==> config.mk <==
export PLATFORM = asap7
export DESIGN_NAME = clk_div_monitor
export DESIGN_NICKNAME = d
export VERILOG_FILES = /design/src/rtl/clk_mon_pkg.sv /design/src/rtl/clk_edge_det.sv /design/src/rtl/clk_div_monitor.sv
export SDC_FILE = /design/constraint.sdc
export NUM_CORES = 1
export LEC_CHECK = 0
export ABC_CLOCK_PERIOD_IN_PS = 179
export BUFFER_PORTS_ARGS = -buffer_cell BUFx2_ASAP7_75t_R
export CAP_MARGIN = 30
export CORE_MARGIN = 2
export CORE_UTILIZATION = 25
export CORNER = BC
export DETAILED_ROUTE_END_ITERATION = 16
export RECOVER_POWER = 100
export SLEW_MARGIN = 10
export SYNTH_ARGS = -nofsm -noshare
export SYNTH_HDL_FRONTEND = slang
export SYNTH_SLANG_ARGS = --single-unit
export TNS_END_PERCENT = 100
==> constraint.sdc <==
# times in ps, capacitances in fF
create_clock -name i_SRC_CLK -period 179 [get_ports i_SRC_CLK]
set_clock_uncertainty 5 [all_clocks]
set_input_delay 17.9 -clock i_SRC_CLK [delete_from_list [all_inputs] [get_ports i_SRC_CLK]]
set_output_delay 17.9 -clock i_SRC_CLK [all_outputs]
set_load 1 [all_outputs]
==> src/rtl/clk_mon_pkg.sv <==
// Shared types and defaults for the divided-clock monitors.
package clk_mon_pkg;

    typedef enum logic [2:0] {
        ST_IDLE,
        ST_BYPASS,
        ST_ACQUIRE,
        ST_MEASURE,
        ST_LOCKED,
        ST_FAULT
    } clk_mon_state_t;

    localparam int unsigned DEF_DIV_RATIO = 2;
    localparam int unsigned DEF_LOCK_CNT  = 4;
    localparam int unsigned DEF_TIMEOUT   = 16;

    // Smallest counter width that can hold the value TIMEOUT.
    function automatic int unsigned cnt_width(input int unsigned timeout);
        return $clog2(timeout + 1);
    endfunction

endpackage

==> src/rtl/clk_edge_det.sv <==
// Two-flop history of a flop-driven clock sampled as data; rise_o marks a 0->1 transition.
module clk_edge_det (
    input  logic clk_i,
    input  logic rst_b_i,
    input  logic sig_i,
    output logic rise_o
);

    logic d1_q;
    logic d2_q;

    always_ff @(posedge clk_i) begin
        if (!rst_b_i) begin
            d1_q <= 1'b0;
            d2_q <= 1'b0;
        end else begin
            d1_q <= sig_i;
            d2_q <= d1_q;
        end
    end

    assign rise_o = d1_q & ~d2_q;

endmodule

==> src/rtl/clk_div_monitor.sv <==
// Measures the divided-clock period in source cycles and reports lock or a sticky fault.
//   state   | meaning
//   IDLE    | monitor disabled, everything cleared
//   BYPASS  | divider bypassed, checking suspended
//   ACQUIRE | waiting for the first rise (partial period discarded)
//   MEASURE | counting consecutive correct periods
//   LOCKED  | divider verified, every period still checked
//   FAULT   | wrong period or timeout, held until i_CLR
module clk_div_monitor
    import clk_mon_pkg::*;
#(
    parameter int unsigned DIV_RATIO = DEF_DIV_RATIO,
    parameter int unsigned LOCK_CNT  = DEF_LOCK_CNT,
    parameter int unsigned TIMEOUT   = DEF_TIMEOUT,
    parameter int unsigned CNT_W     = 8
) (
    input  logic             i_SRC_CLK,
    input  logic             i_RESETB,
    input  logic             i_EN,
    input  logic             i_BYPASS,
    input  logic             i_CLR,
    input  logic             i_DIV_CLK,
    output logic             o_EDGE,
    output logic [CNT_W-1:0] o_PERIOD,
    output logic             o_LOCK,
    output logic             o_FAULT
);

    localparam int unsigned MATCH_W = $clog2(LOCK_CNT + 1);
    localparam logic [CNT_W-1:0]   TO_VAL    = CNT_W'(TIMEOUT);
    localparam logic [CNT_W-1:0]   DIV_VAL   = CNT_W'(DIV_RATIO);
    localparam logic [MATCH_W-1:0] LOCK_LAST = MATCH_W'(LOCK_CNT - 1);

    if (CNT_W < cnt_width(TIMEOUT)) begin : g_cnt_w_check
        $error("CNT_W too narrow to reach TIMEOUT");
    end

    clk_mon_state_t     state_q, state_d;
    logic [CNT_W-1:0]   cnt_q, cnt_d;
    logic [MATCH_W-1:0] match_q, match_d;
    logic [CNT_W-1:0]   period_q, period_d;
    logic               edge_q, lock_q, fault_q;
    logic               rise;
    logic               timeout;

    clk_edge_det u_edge_det (
        .clk_i   (i_SRC_CLK),
        .rst_b_i (i_RESETB),
        .sig_i   (i_DIV_CLK),
        .rise_o  (rise)
    );

    always_comb begin
        state_d  = state_q;
        match_d  = match_q;
        period_d = period_q;
        timeout  = (cnt_q == TO_VAL) && !rise;
        cnt_d    = cnt_q;
        if (rise) begin
            cnt_d = CNT_W'(1);
        end else if (cnt_q != TO_VAL) begin
            cnt_d = cnt_q + CNT_W'(1);
        end

        // Leaving BYPASS or FAULT restarts the timeout window from zero.
        if (!i_EN) begin
            state_d  = ST_IDLE;
            cnt_d    = '0;
            match_d  = '0;
            period_d = '0;
        end else if (i_BYPASS) begin
            state_d = ST_BYPASS;
            cnt_d   = '0;
            match_d = '0;
        end else if (i_CLR && state_q == ST_FAULT) begin
            state_d = ST_ACQUIRE;
            cnt_d   = '0;
            match_d = '0;
        end else begin
            unique case (state_q)
                ST_IDLE:    state_d = ST_ACQUIRE;
                ST_BYPASS:  state_d = ST_ACQUIRE;
                ST_ACQUIRE: begin
                    if (rise) begin
                        state_d = ST_MEASURE;
                        match_d = '0;
                    end else if (timeout) begin
                        state_d = ST_FAULT;
                    end
                end
                ST_MEASURE: begin
                    if (rise) begin
                        period_d = cnt_q;
                        if (cnt_q != DIV_VAL) begin
                            match_d = '0;
                        end else if (match_q == LOCK_LAST) begin
                            state_d = ST_LOCKED;
                            match_d = '0;
                        end else begin
                            match_d = match_q + MATCH_W'(1);
                        end
                    end else if (timeout) begin
                        state_d = ST_FAULT;
                    end
                end
                ST_LOCKED: begin
                    if (rise) begin
                        period_d = cnt_q;
                        if (cnt_q != DIV_VAL) state_d = ST_FAULT;
                    end else if (timeout) begin
                        state_d = ST_FAULT;
                    end
                end
                ST_FAULT: begin
                    if (rise) period_d = cnt_q;
                end
                default: state_d = ST_IDLE;
            endcase
        end
    end

    always_ff @(posedge i_SRC_CLK) begin
        if (!i_RESETB) begin
            state_q  <= ST_IDLE;
            cnt_q    <= '0;
            match_q  <= '0;
            period_q <= '0;
            edge_q   <= 1'b0;
            lock_q   <= 1'b0;
            fault_q  <= 1'b0;
        end else begin
            state_q  <= state_d;
            cnt_q    <= cnt_d;
            match_q  <= match_d;
            period_q <= period_d;
            edge_q   <= rise;
            lock_q   <= (state_d == ST_LOCKED);
            fault_q  <= (state_d == ST_FAULT);
        end
    end

    assign o_EDGE   = edge_q;
    assign o_PERIOD = period_q;
    assign o_LOCK   = lock_q;
    assign o_FAULT  = fault_q;

endmodule

==> impl_metrics.csv, run 1 <==
group,metric,value,unit
grt,grt_max_degree,15,
power,p_switching,0.00008956,W
worst_setup_path,end_kind,"register",
timing,relSlewSlack,86.98,%
worst_setup_path,crit_fanout,4,
worst_setup_path,critPathRequiredTime,204,ps
timing,timing.fmax,5660,MHz
power,p_sw_share,24.53,%
power,p_int,0.0002755,W
die,die_area,168.4,µm²
worst_setup_path,path_buf_inv,0,
clocking,clock_latency,38,ps
synthesis,syn_avg_cell_area,0.1317,µm²
min_path,hp-class,"primary input to register",
timing,min_period_over_period,98.71,%
grt,grt_remaining_overflow,0,
synthesis,ys_ff_latch,27,
power,peakVddDrop,2.927,mV
synthesis,yosysSeqAreaShare,39.07,%
clocking,cts_tree,"built",
timing,drv_slew,0,
placed_design,io_buffers,16,
grt,grt_pass1_vias,1408,
cells_and_area,num_antenna_cells,0,
timing,final-setup-viol-count,0,
synthesis,syn_inst,153,
worst_setup_path,cpMaxStageDelayCell,"DFFHQNx2",
timing,period_needed,176.7,ps
worst_setup_path,cp-start-kind,"register",
placed_design,place_ws,0.1512,ps
clocking,cts_root_buf,"BUFx2",
placed_design,place_congestion,0.5663,
die,initial_core_util,26.17,%
die,die_x,12.98,µm
worst_setup_path,critPathArrivalTime,202,ps
worst_setup_path,slowest_delay,48,ps
timing,finalWorstSetupSlack,2.308,ps
die,rows,32,
worst_setup_path,path_class,"register to register",
die,pin_count,17,
routing,routed_wl,366,µm
clocking,clkSinkCount,27,
placed_design,dp_hpwl,302.6,µm
routing,viasPerCell,5.413,
power,power.density,14120,nW/µm²
power,sequentialPowerShare,63.2,%
worst_setup_path,path_delay_family,"simple AND/OR/NAND/NOR gates",
routing,initialDrtViolationCount,43,
synthesis,synth_nets,159,
die,coreArea,76.98,µm²
clocking,cts_buffers,3,
routing,routedWlPerCell,1.386,µm
grt,grtUsageTotal,2.805,%
routing,vias,1429,
cells_and_area,final_common_cell,"BUFx2",
run_status,status,"finished clean",
worst_setup_path,cp_cell_sequence,"AND4x1 > AND4x2 > AO21x1 > OA211x2 > AND3x4",
die,die_y,12.98,µm
grt,grt_first_pass_wirelength,620,µm
timing,hold_viol,0,
timing,worst_slew_pin_slew,41.67,ps
synthesis,synth_cell_types,33,
synthesis,synthesis.area,20.15,µm²
cells_and_area,finalInstanceArea,25.86,µm²
cells_and_area,layout-drive-gt1-share,43.00,%
power,clockPowerShare,26.7,%
power,totalPowerFinal,0.0003651,W
placed_design,place_area,25.22,µm²
cells_and_area,num-nets-final,207,
job,max-cap-violations,0,
clocking,htreeDepth,1,
routing,drtAntennaViolNets,0,
power,p_comb_share,10.2,%
routing,drc,0,
clocking,path_clk_slew,33,ps
clocking,max-clock-path-buffers,2,
synthesis,yosysWarnings,1,
cells_and_area,most-common-layout-cells,"28 x BUFx2, 24 x DFFHQNx1, 22 x BUFx3",
timing,rsz0062_at_grt,"yes",
clocking,post-cts-setup-buffers,0,
routing,dr.pass1.iters,4,
power,power_leakage,16.93,nW
cells_and_area,synthToLayoutAreaGrowth,28.36,%
[worst min-delay path, stage by stage]
cell and delay (ps):
BUFx2 10, BUFx2 16, AND3x1 14
[registers in the layout (all words and copies together) (netlist names)]
signal / cells
o_LOCK: 1
match_q: 3
state_q: 3
u_edge_det.d2_q: 1
o_FAULT: 1
cnt_q: 8
o_EDGE: 1
u_edge_det.d1_q: 1
o_PERIOD: 8
[timing repair]
item,4_1_cts,5_1_grt
hold buffers,5,0
hold endpoints to repair,5,0
resized for setup,0,2
endpoints found under the setup margin,0,8
[per-stage QoR]
step	util, %	setup TNS (ps)	std cells	hold WS [ps]
after floorplan	-	-30.98	153	13.13
after global placement	32.77	0	255	26.95
after detailed placement	32.77	0	255	27.04
after CTS	33.62	0	264	0.1810
after global routing	33.60	-11.18	264	0.4735
final	33.60	0	264	2.041
[layout make-up]
class,count,area [µm²]
sequential,27,7.917
fill,383,51.12
multi-input combinational,100,10.89
tap,64,1.866
clock buffer,4,0.2916
inverter,21,0.9331
timing repair buffer,48,3.966
[power by group through the flow]
stage	clock network [W]	logic (W)	registers (W)
6_report	0.0000973	0.0000371	0.000231
5_1_grt	0.000106	0.0000389	0.000231
4_1_cts	0.000101	0.0000375	0.000231
3_5_place_dp	0	0.0000350	0.000239
3_3_place_gp	0	0.0000351	0.000239
2_1_floorplan	0	0.0000229	0.000239
[synth_stat cells]
master	count	area share (%)
AOI21x1	2	1.2
OAI21x1	2	1.2
OA21x2	5	2.5
AOI211x1	8	6.9
OR4x1	3	1.5
INVx2	1	0.29
OR3x1	7	3.0
OR2x2	2	0.87
AND2x4	1	0.72
INVx1	20	4.3
AND2x2	9	3.9
AND3x4	1	1.0
NAND2x1	13	5.6
XOR2x2	2	1.6
NOR2x1	4	1.7
NAND2x2	1	0.72
AND4x1	5	2.5
AND3x1	17	7.4
AO21x1	4	1.7
AO32x1	1	0.58
OR3x2	1	0.51
AOI22x1	1	0.72
NOR3x1	1	0.80
BUFx3	2	0.87
BUFx2	2	0.72
AND4x2	2	1.2
DFFHQNx1	27	39
AND5x2	1	1.4
OR5x1	1	0.58
BUFx6f	1	0.72
AO22x1	1	0.65
OA211x2	4	2.3
AOI221x1	1	1.0
[path summary, 6_finish.rpt]
check,endpoint,startpoint,cells after the start,slack [ps]
min reg2reg,match_q[2]$_SDFFE_PP0P_,match_q[2]$_SDFFE_PP0P_,1,33
max,o_LOCK$_SDFF_PN0_,cnt_q[2]$_SDFFE_PP0P_,5,2
min,o_EDGE$_SDFF_PN0_,i_RESETB,3,2
max reg2reg,o_LOCK$_SDFF_PN0_,cnt_q[2]$_SDFFE_PP0P_,5,2
[cell families (layout without fill, tap and decap cells)]
family	count (synthesis)	in the layout	synth area share, %
XOR/XNOR	2	2	1.592
buffers and inverters	26	73	6.946
flip-flops	27	27	39.07
AND/OR/NAND/NOR	69	69	33.57
AO/OA/AOI/OAI	29	29	18.81
[metal layers]
layer  up-vias  global-route usage [%]  share of wire, %  wire length, µm
M6           0                       0                 0                0
M3          54                   5.228                46              169
M1         626                       -                 -                -
M2         734                   6.378                42              154
M5           0                  0.9020               3.0               11
M4          15                   1.214               8.2               30
M7           -                       0                 0                0
Note: power is estimated with default switching activity, not from simulation.
==> run 2: changes to the inputs <==
Settings changed: RECOVER_POWER 100 to 50, SKIP_CTS_REPAIR_TIMING from default to 1.
==> impl_metrics.csv, run 2 (synthesis results as in run 1) <==
group,metric,value,unit
timing,hold_slack,1.806,ps
die,die_y,12.98,µm
job,max-cap-violations,0,
timing,timing.fmax,5654,MHz
clocking,cts_tree,"built",
clocking,cts_buffers,3,
timing,finalWorstSetupSlack,2.143,ps
power,sequentialPowerShare,63.1,%
worst_setup_path,end_kind,"register",
clocking,clock_latency,38,ps
worst_setup_path,critPathRequiredTime,204,ps
die,coreArea,76.98,µm²
routing,initialDrtViolationCount,43,
worst_setup_path,crit_fanout,4,
timing,worst_slew_pin_slew,41.14,ps
routing,routedWlPerCell,1.386,µm
die,initial_core_util,26.17,%
worst_setup_path,cp-start-kind,"register",
routing,dr.pass1.iters,4,
worst_setup_path,critPathArrivalTime,202,ps
min_path,hp-class,"primary input to register",
die,rows,32,
cells_and_area,final_core_util,33.66,%
routing,wl_m4,31,µm
power,p_comb_share,10.2,%
timing,relSlewSlack,87.14,%
placed_design,io_buffers,16,
grt,grt_first_pass_wirelength,612,µm
placed_design,dp_hpwl,302.6,µm
placed_design,place_ws,0.1512,ps
die,die_x,12.98,µm
routing,drtAntennaViolNets,0,
cells_and_area,layout-drive-gt1-share,43.00,%
timing,fin_tns_setup,0,ps
cells_and_area,synthToLayoutAreaGrowth,28.58,%
power,power.density,14120,nW/µm²
grt,grt_remaining_overflow,0,
routing,wl_m2,153,µm
grt,grt_pass1_vias,1368,
power,clockPowerShare,26.7,%
clocking,max-clock-path-buffers,2,
timing,period_needed,176.9,ps
power,peakVddDrop,2.948,mV
cells_and_area,num-nets-final,207,
grt,grt_max_degree,15,
routing,wl_m3,169,µm
worst_setup_path,r2r-start,"cnt_q[2]$_SDFFE_PP0P_",
routing,viasPerCell,5.447,
routing,routed_wl,366,µm
die,die_area,168.4,µm²
power,p_sw_share,24.58,%
power,p_int,0.0002758,W
worst_setup_path,crit_start,"cnt_q[2]$_SDFFE_PP0P_",
timing,drv_slew,0,
grt,grtUsageTotal,2.781,%
power,power_leakage,17.02,nW
clocking,clkSinkCount,27,
routing,vias,1438,
timing,min_period_over_period,98.80,%
worst_setup_path,path_class,"register to register",
clocking,path_clk_slew,33,ps
cells_and_area,num_antenna_cells,0,
clocking,cts_root_buf,"BUFx2",
routing,drc,0,
timing,rsz0062_at_grt,"yes",
timing,hold_viol,0,
timing,final-setup-viol-count,0,
cells_and_area,most-common-layout-cells,"25 x BUFx2, 25 x BUFx3, 24 x DFFHQNx1",
placed_design,place_congestion,0.5663,
min_path,hp-start,"i_RESETB",
power,p_switching,0.00008990,W
run_status,status,"finished clean",
die,pin_count,17,
power,totalPowerFinal,0.0003657,W
clocking,htreeDepth,1,
## run 2: worst paths after layout
kind / slack (ps) / end / depth (start not counted)
setup reg to reg: 2 / o_LOCK$_SDFF_PN0_ / 5
hold reg to reg: 33 / match_q[2]$_SDFFE_PP0P_ / 1
setup / recovery: 2 / o_LOCK$_SDFF_PN0_ / 5
hold / removal: 2 / o_EDGE$_SDFF_PN0_ / 3
## run 2: power by group through the flow
stage | Sequential, W | Combinational, W | Clock, W
after global routing | 0.000231 | 0.0000392 | 0.000106
final | 0.000231 | 0.0000374 | 0.0000977
after detailed placement | 0.000239 | 0.0000350 | 0
after global placement | 0.000239 | 0.0000351 | 0
after floorplan | 0.000239 | 0.0000229 | 0
after CTS | 0.000231 | 0.0000352 | 0.000101
## run 2: area by class of cell
class / instances / area (µm²)
timing repair buffer: 48 / 4.010
multi-input combinational: 100 / 10.89
sequential: 27 / 7.917
tap: 64 / 1.866
inverter: 21 / 0.9331
fill: 383 / 51.07
clock buffer: 4 / 0.2916
## run 2: worst max-delay path: stages (launching register included)
cell      delay [ps]
DFFHQNx2          48
AND4x1            27
AND4x2            31
AO21x1            15
OA211x2           22
AND3x4            20
## run 2: metrics by stage
step	std cells	instance area, µm²
final	264	25.91
after global routing	264	25.91
after CTS	259	25.52
after detailed placement	255	25.22
after global placement	255	25.22
after floorplan	153	20.22
## run 2: metal layers
metal	track usage [%]	vias to the layer above	share of wire [%]
M1	-	626	-
M2	6.336	743	42
M3	5.192	54	46
M4	1.214	15	8.5
M5	0.8532	0	3.0
M6	0	0	0
M7	0	-	0
==> run 3: changes to the inputs <==
==> constraint.sdc (replaced) <==
# times in ps, capacitances in fF
create_clock -name i_SRC_CLK -period 179 [get_ports i_SRC_CLK]
set_clock_uncertainty 5 [all_clocks]
set_input_delay 8.95 -clock i_SRC_CLK [delete_from_list [all_inputs] [get_ports i_SRC_CLK]]
set_output_delay 8.95 -clock i_SRC_CLK [all_outputs]
set_load 1 [all_outputs]
==> impl_metrics.csv, run 3 (synthesis results as in run 1) <==
group,metric,value,unit
placed_design,dp_hpwl,302.6,µm
clocking,path_clk_slew,33,ps
min_path,hp-class,"primary input to register",
cells_and_area,most-common-layout-cells,"29 x BUFx2, 25 x BUFx3, 24 x DFFHQNx1",
clocking,cts_root_buf,"BUFx2",
grt,grt_pass1_vias,1368,
die,coreArea,76.98,µm²
clocking,htreeDepth,1,
worst_setup_path,worstReg2RegEnd,"o_LOCK$_SDFF_PN0_",
die,initial_core_util,26.17,%
cells_and_area,final_common_cell,"BUFx2",
die,rows,32,
cells_and_area,finalInstanceArea,26.20,µm²
worst_setup_path,critPathRequiredTime,204,ps
routing,routedWlPerCell,1.392,µm
cells_and_area,final_core_util,34.03,%
cells_and_area,n_fill_cell,382,
die,die_x,12.98,µm
run_status,status,"finished clean",
worst_setup_path,reg2reg_setup_slack,2,ps
worst_setup_path,path_class,"register to register",
cells_and_area,num-nets-final,211,
timing,min_period_over_period,98.93,%
timing,final-setup-viol-count,0,
grt,grt_first_pass_wirelength,612,µm
cells_and_area,num_antenna_cells,0,
cells_and_area,synthToLayoutAreaGrowth,30.03,%
min_path,min_to,"o_LOCK$_SDFF_PN0_",
clocking,cts_tree,"built",
worst_setup_path,critPathArrivalTime,202,ps
timing,rsz0062_at_grt,"yes",
die,pin_count,17,
worst_setup_path,end_kind,"register",
timing,period_needed,177.1,ps
placed_design,place_congestion,0.5663,
die,die_area,168.4,µm²
power,power_leakage,17.19,nW
routing,initialDrtViolationCount,43,
timing,hold_slack,3.658,ps
worst_setup_path,r2r-start,"cnt_q[2]$_SDFFE_PP0P_",
worst_setup_path,crit_fanout,4,
worst_setup_path,reg2regPathDepth,5,
grt,grtUsageTotal,2.781,%
cells_and_area,layout-drive-gt1-share,44.12,%
clocking,clock_latency,38,ps
routing,dr.pass1.iters,4,
min_path,hold_path_depth,4,
timing,hold_viol,0,
power,totalPowerFinal,0.0003675,W
timing,finalWorstSetupSlack,1.917,ps
timing,worst_slew_pin_slew,41.32,ps
routing,viasPerCell,5.422,
grt,grt_remaining_overflow,0,
clocking,clkSinkCount,27,
min_path,hp-start,"i_BYPASS",
clocking,max-clock-path-buffers,2,
placed_design,io_buffers,16,
power,peakVddDrop,2.944,mV
worst_setup_path,cp-start-kind,"register",
timing,relSlewSlack,87.09,%
timing,timing.fmax,5647,MHz
grt,grt_max_degree,15,
power,power.density,14030,nW/µm²
routing,drtAntennaViolNets,0,
placed_design,place_ws,0.1512,ps
timing,drv_slew,0,
routing,drc,0,
clocking,cts_buffers,3,
routing,routed_wl,373,µm
routing,vias,1453,
job,max-cap-violations,0,
die,die_y,12.98,µm
placed_design,place_area,25.22,µm²
==> run 3: cell count changes in the layout (fill, tap and decap cells not counted), sizes merged <==
cell | previous run | this run
BUF | 52 | 56
==> run 3: routing by layer <==
| metal | up-vias | wire length (µm) | global-route usage (%) | part of all wire (%) |
|---|---|---|---|---|
| M7 | - | 0 | 0 | 0 |
| M6 | 0 | 0 | 0 | 0 |
| M5 | 0 | 11 | 0.8532 | 2.9 |
| M4 | 15 | 33 | 1.214 | 8.8 |
| M3 | 64 | 170 | 5.192 | 46 |
| M2 | 740 | 157 | 6.336 | 42 |
| M1 | 634 | - | - | - |
==> run 3: how the worst max path moves through the flow <==
stage                          start                    end  cells past startpoint
3_5_place_dp   cnt_q[0]$_SDFFE_PP0P_      o_LOCK$_SDFF_PN0_                      6
5_1_grt        cnt_q[0]$_SDFFE_PP0P_  cnt_q[7]$_SDFFE_PP0P_                      5
6_report       cnt_q[2]$_SDFFE_PP0P_      o_LOCK$_SDFF_PN0_                      5
3_3_place_gp   cnt_q[0]$_SDFFE_PP0P_      o_LOCK$_SDFF_PN0_                      6
2_1_floorplan  cnt_q[2]$_SDFFE_PP0P_      o_LOCK$_SDFF_PN0_                      6
4_1_cts        cnt_q[0]$_SDFFE_PP0P_  cnt_q[2]$_SDFFE_PP0P_                      6
==> run 3: power by group <==
part           internal (W)  switching [W]
Sequential         0.000228     0.00000224
Clock             0.0000301      0.0000673
Combinational     0.0000187      0.0000207
Total              0.000277      0.0000903
==> run 3: critical path, cell delays in order, from the launching register on <==
cell	delay, ps
DFFHQNx2	48
AND4x1	27
AND4x2	31
AO21x1	15
OA211x2	22
AND3x4	20
==> run 3: final cells by class <==
class	count	area, µm²	share of cell area (%)
Multi-Input combinational cell	100	10.89	41.57
Tap cell	64	1.866	7.123
Sequential cell	27	7.917	30.22
Clock buffer	4	0.2916	1.113
Inverter	21	0.9331	3.561
Timing Repair Buffer	52	4.301	16.42
==> run 3: per-stage QoR <==
| stage | setup TNS (ps) | instances |
|---|---|---|
| CTS | 0 | 259 |
| floorplan | -30.98 | 153 |
| global placement | 0 | 255 |
| global route | -5.333 | 268 |
| finish | 0 | 268 |
| detailed placement | 0 | 255 |
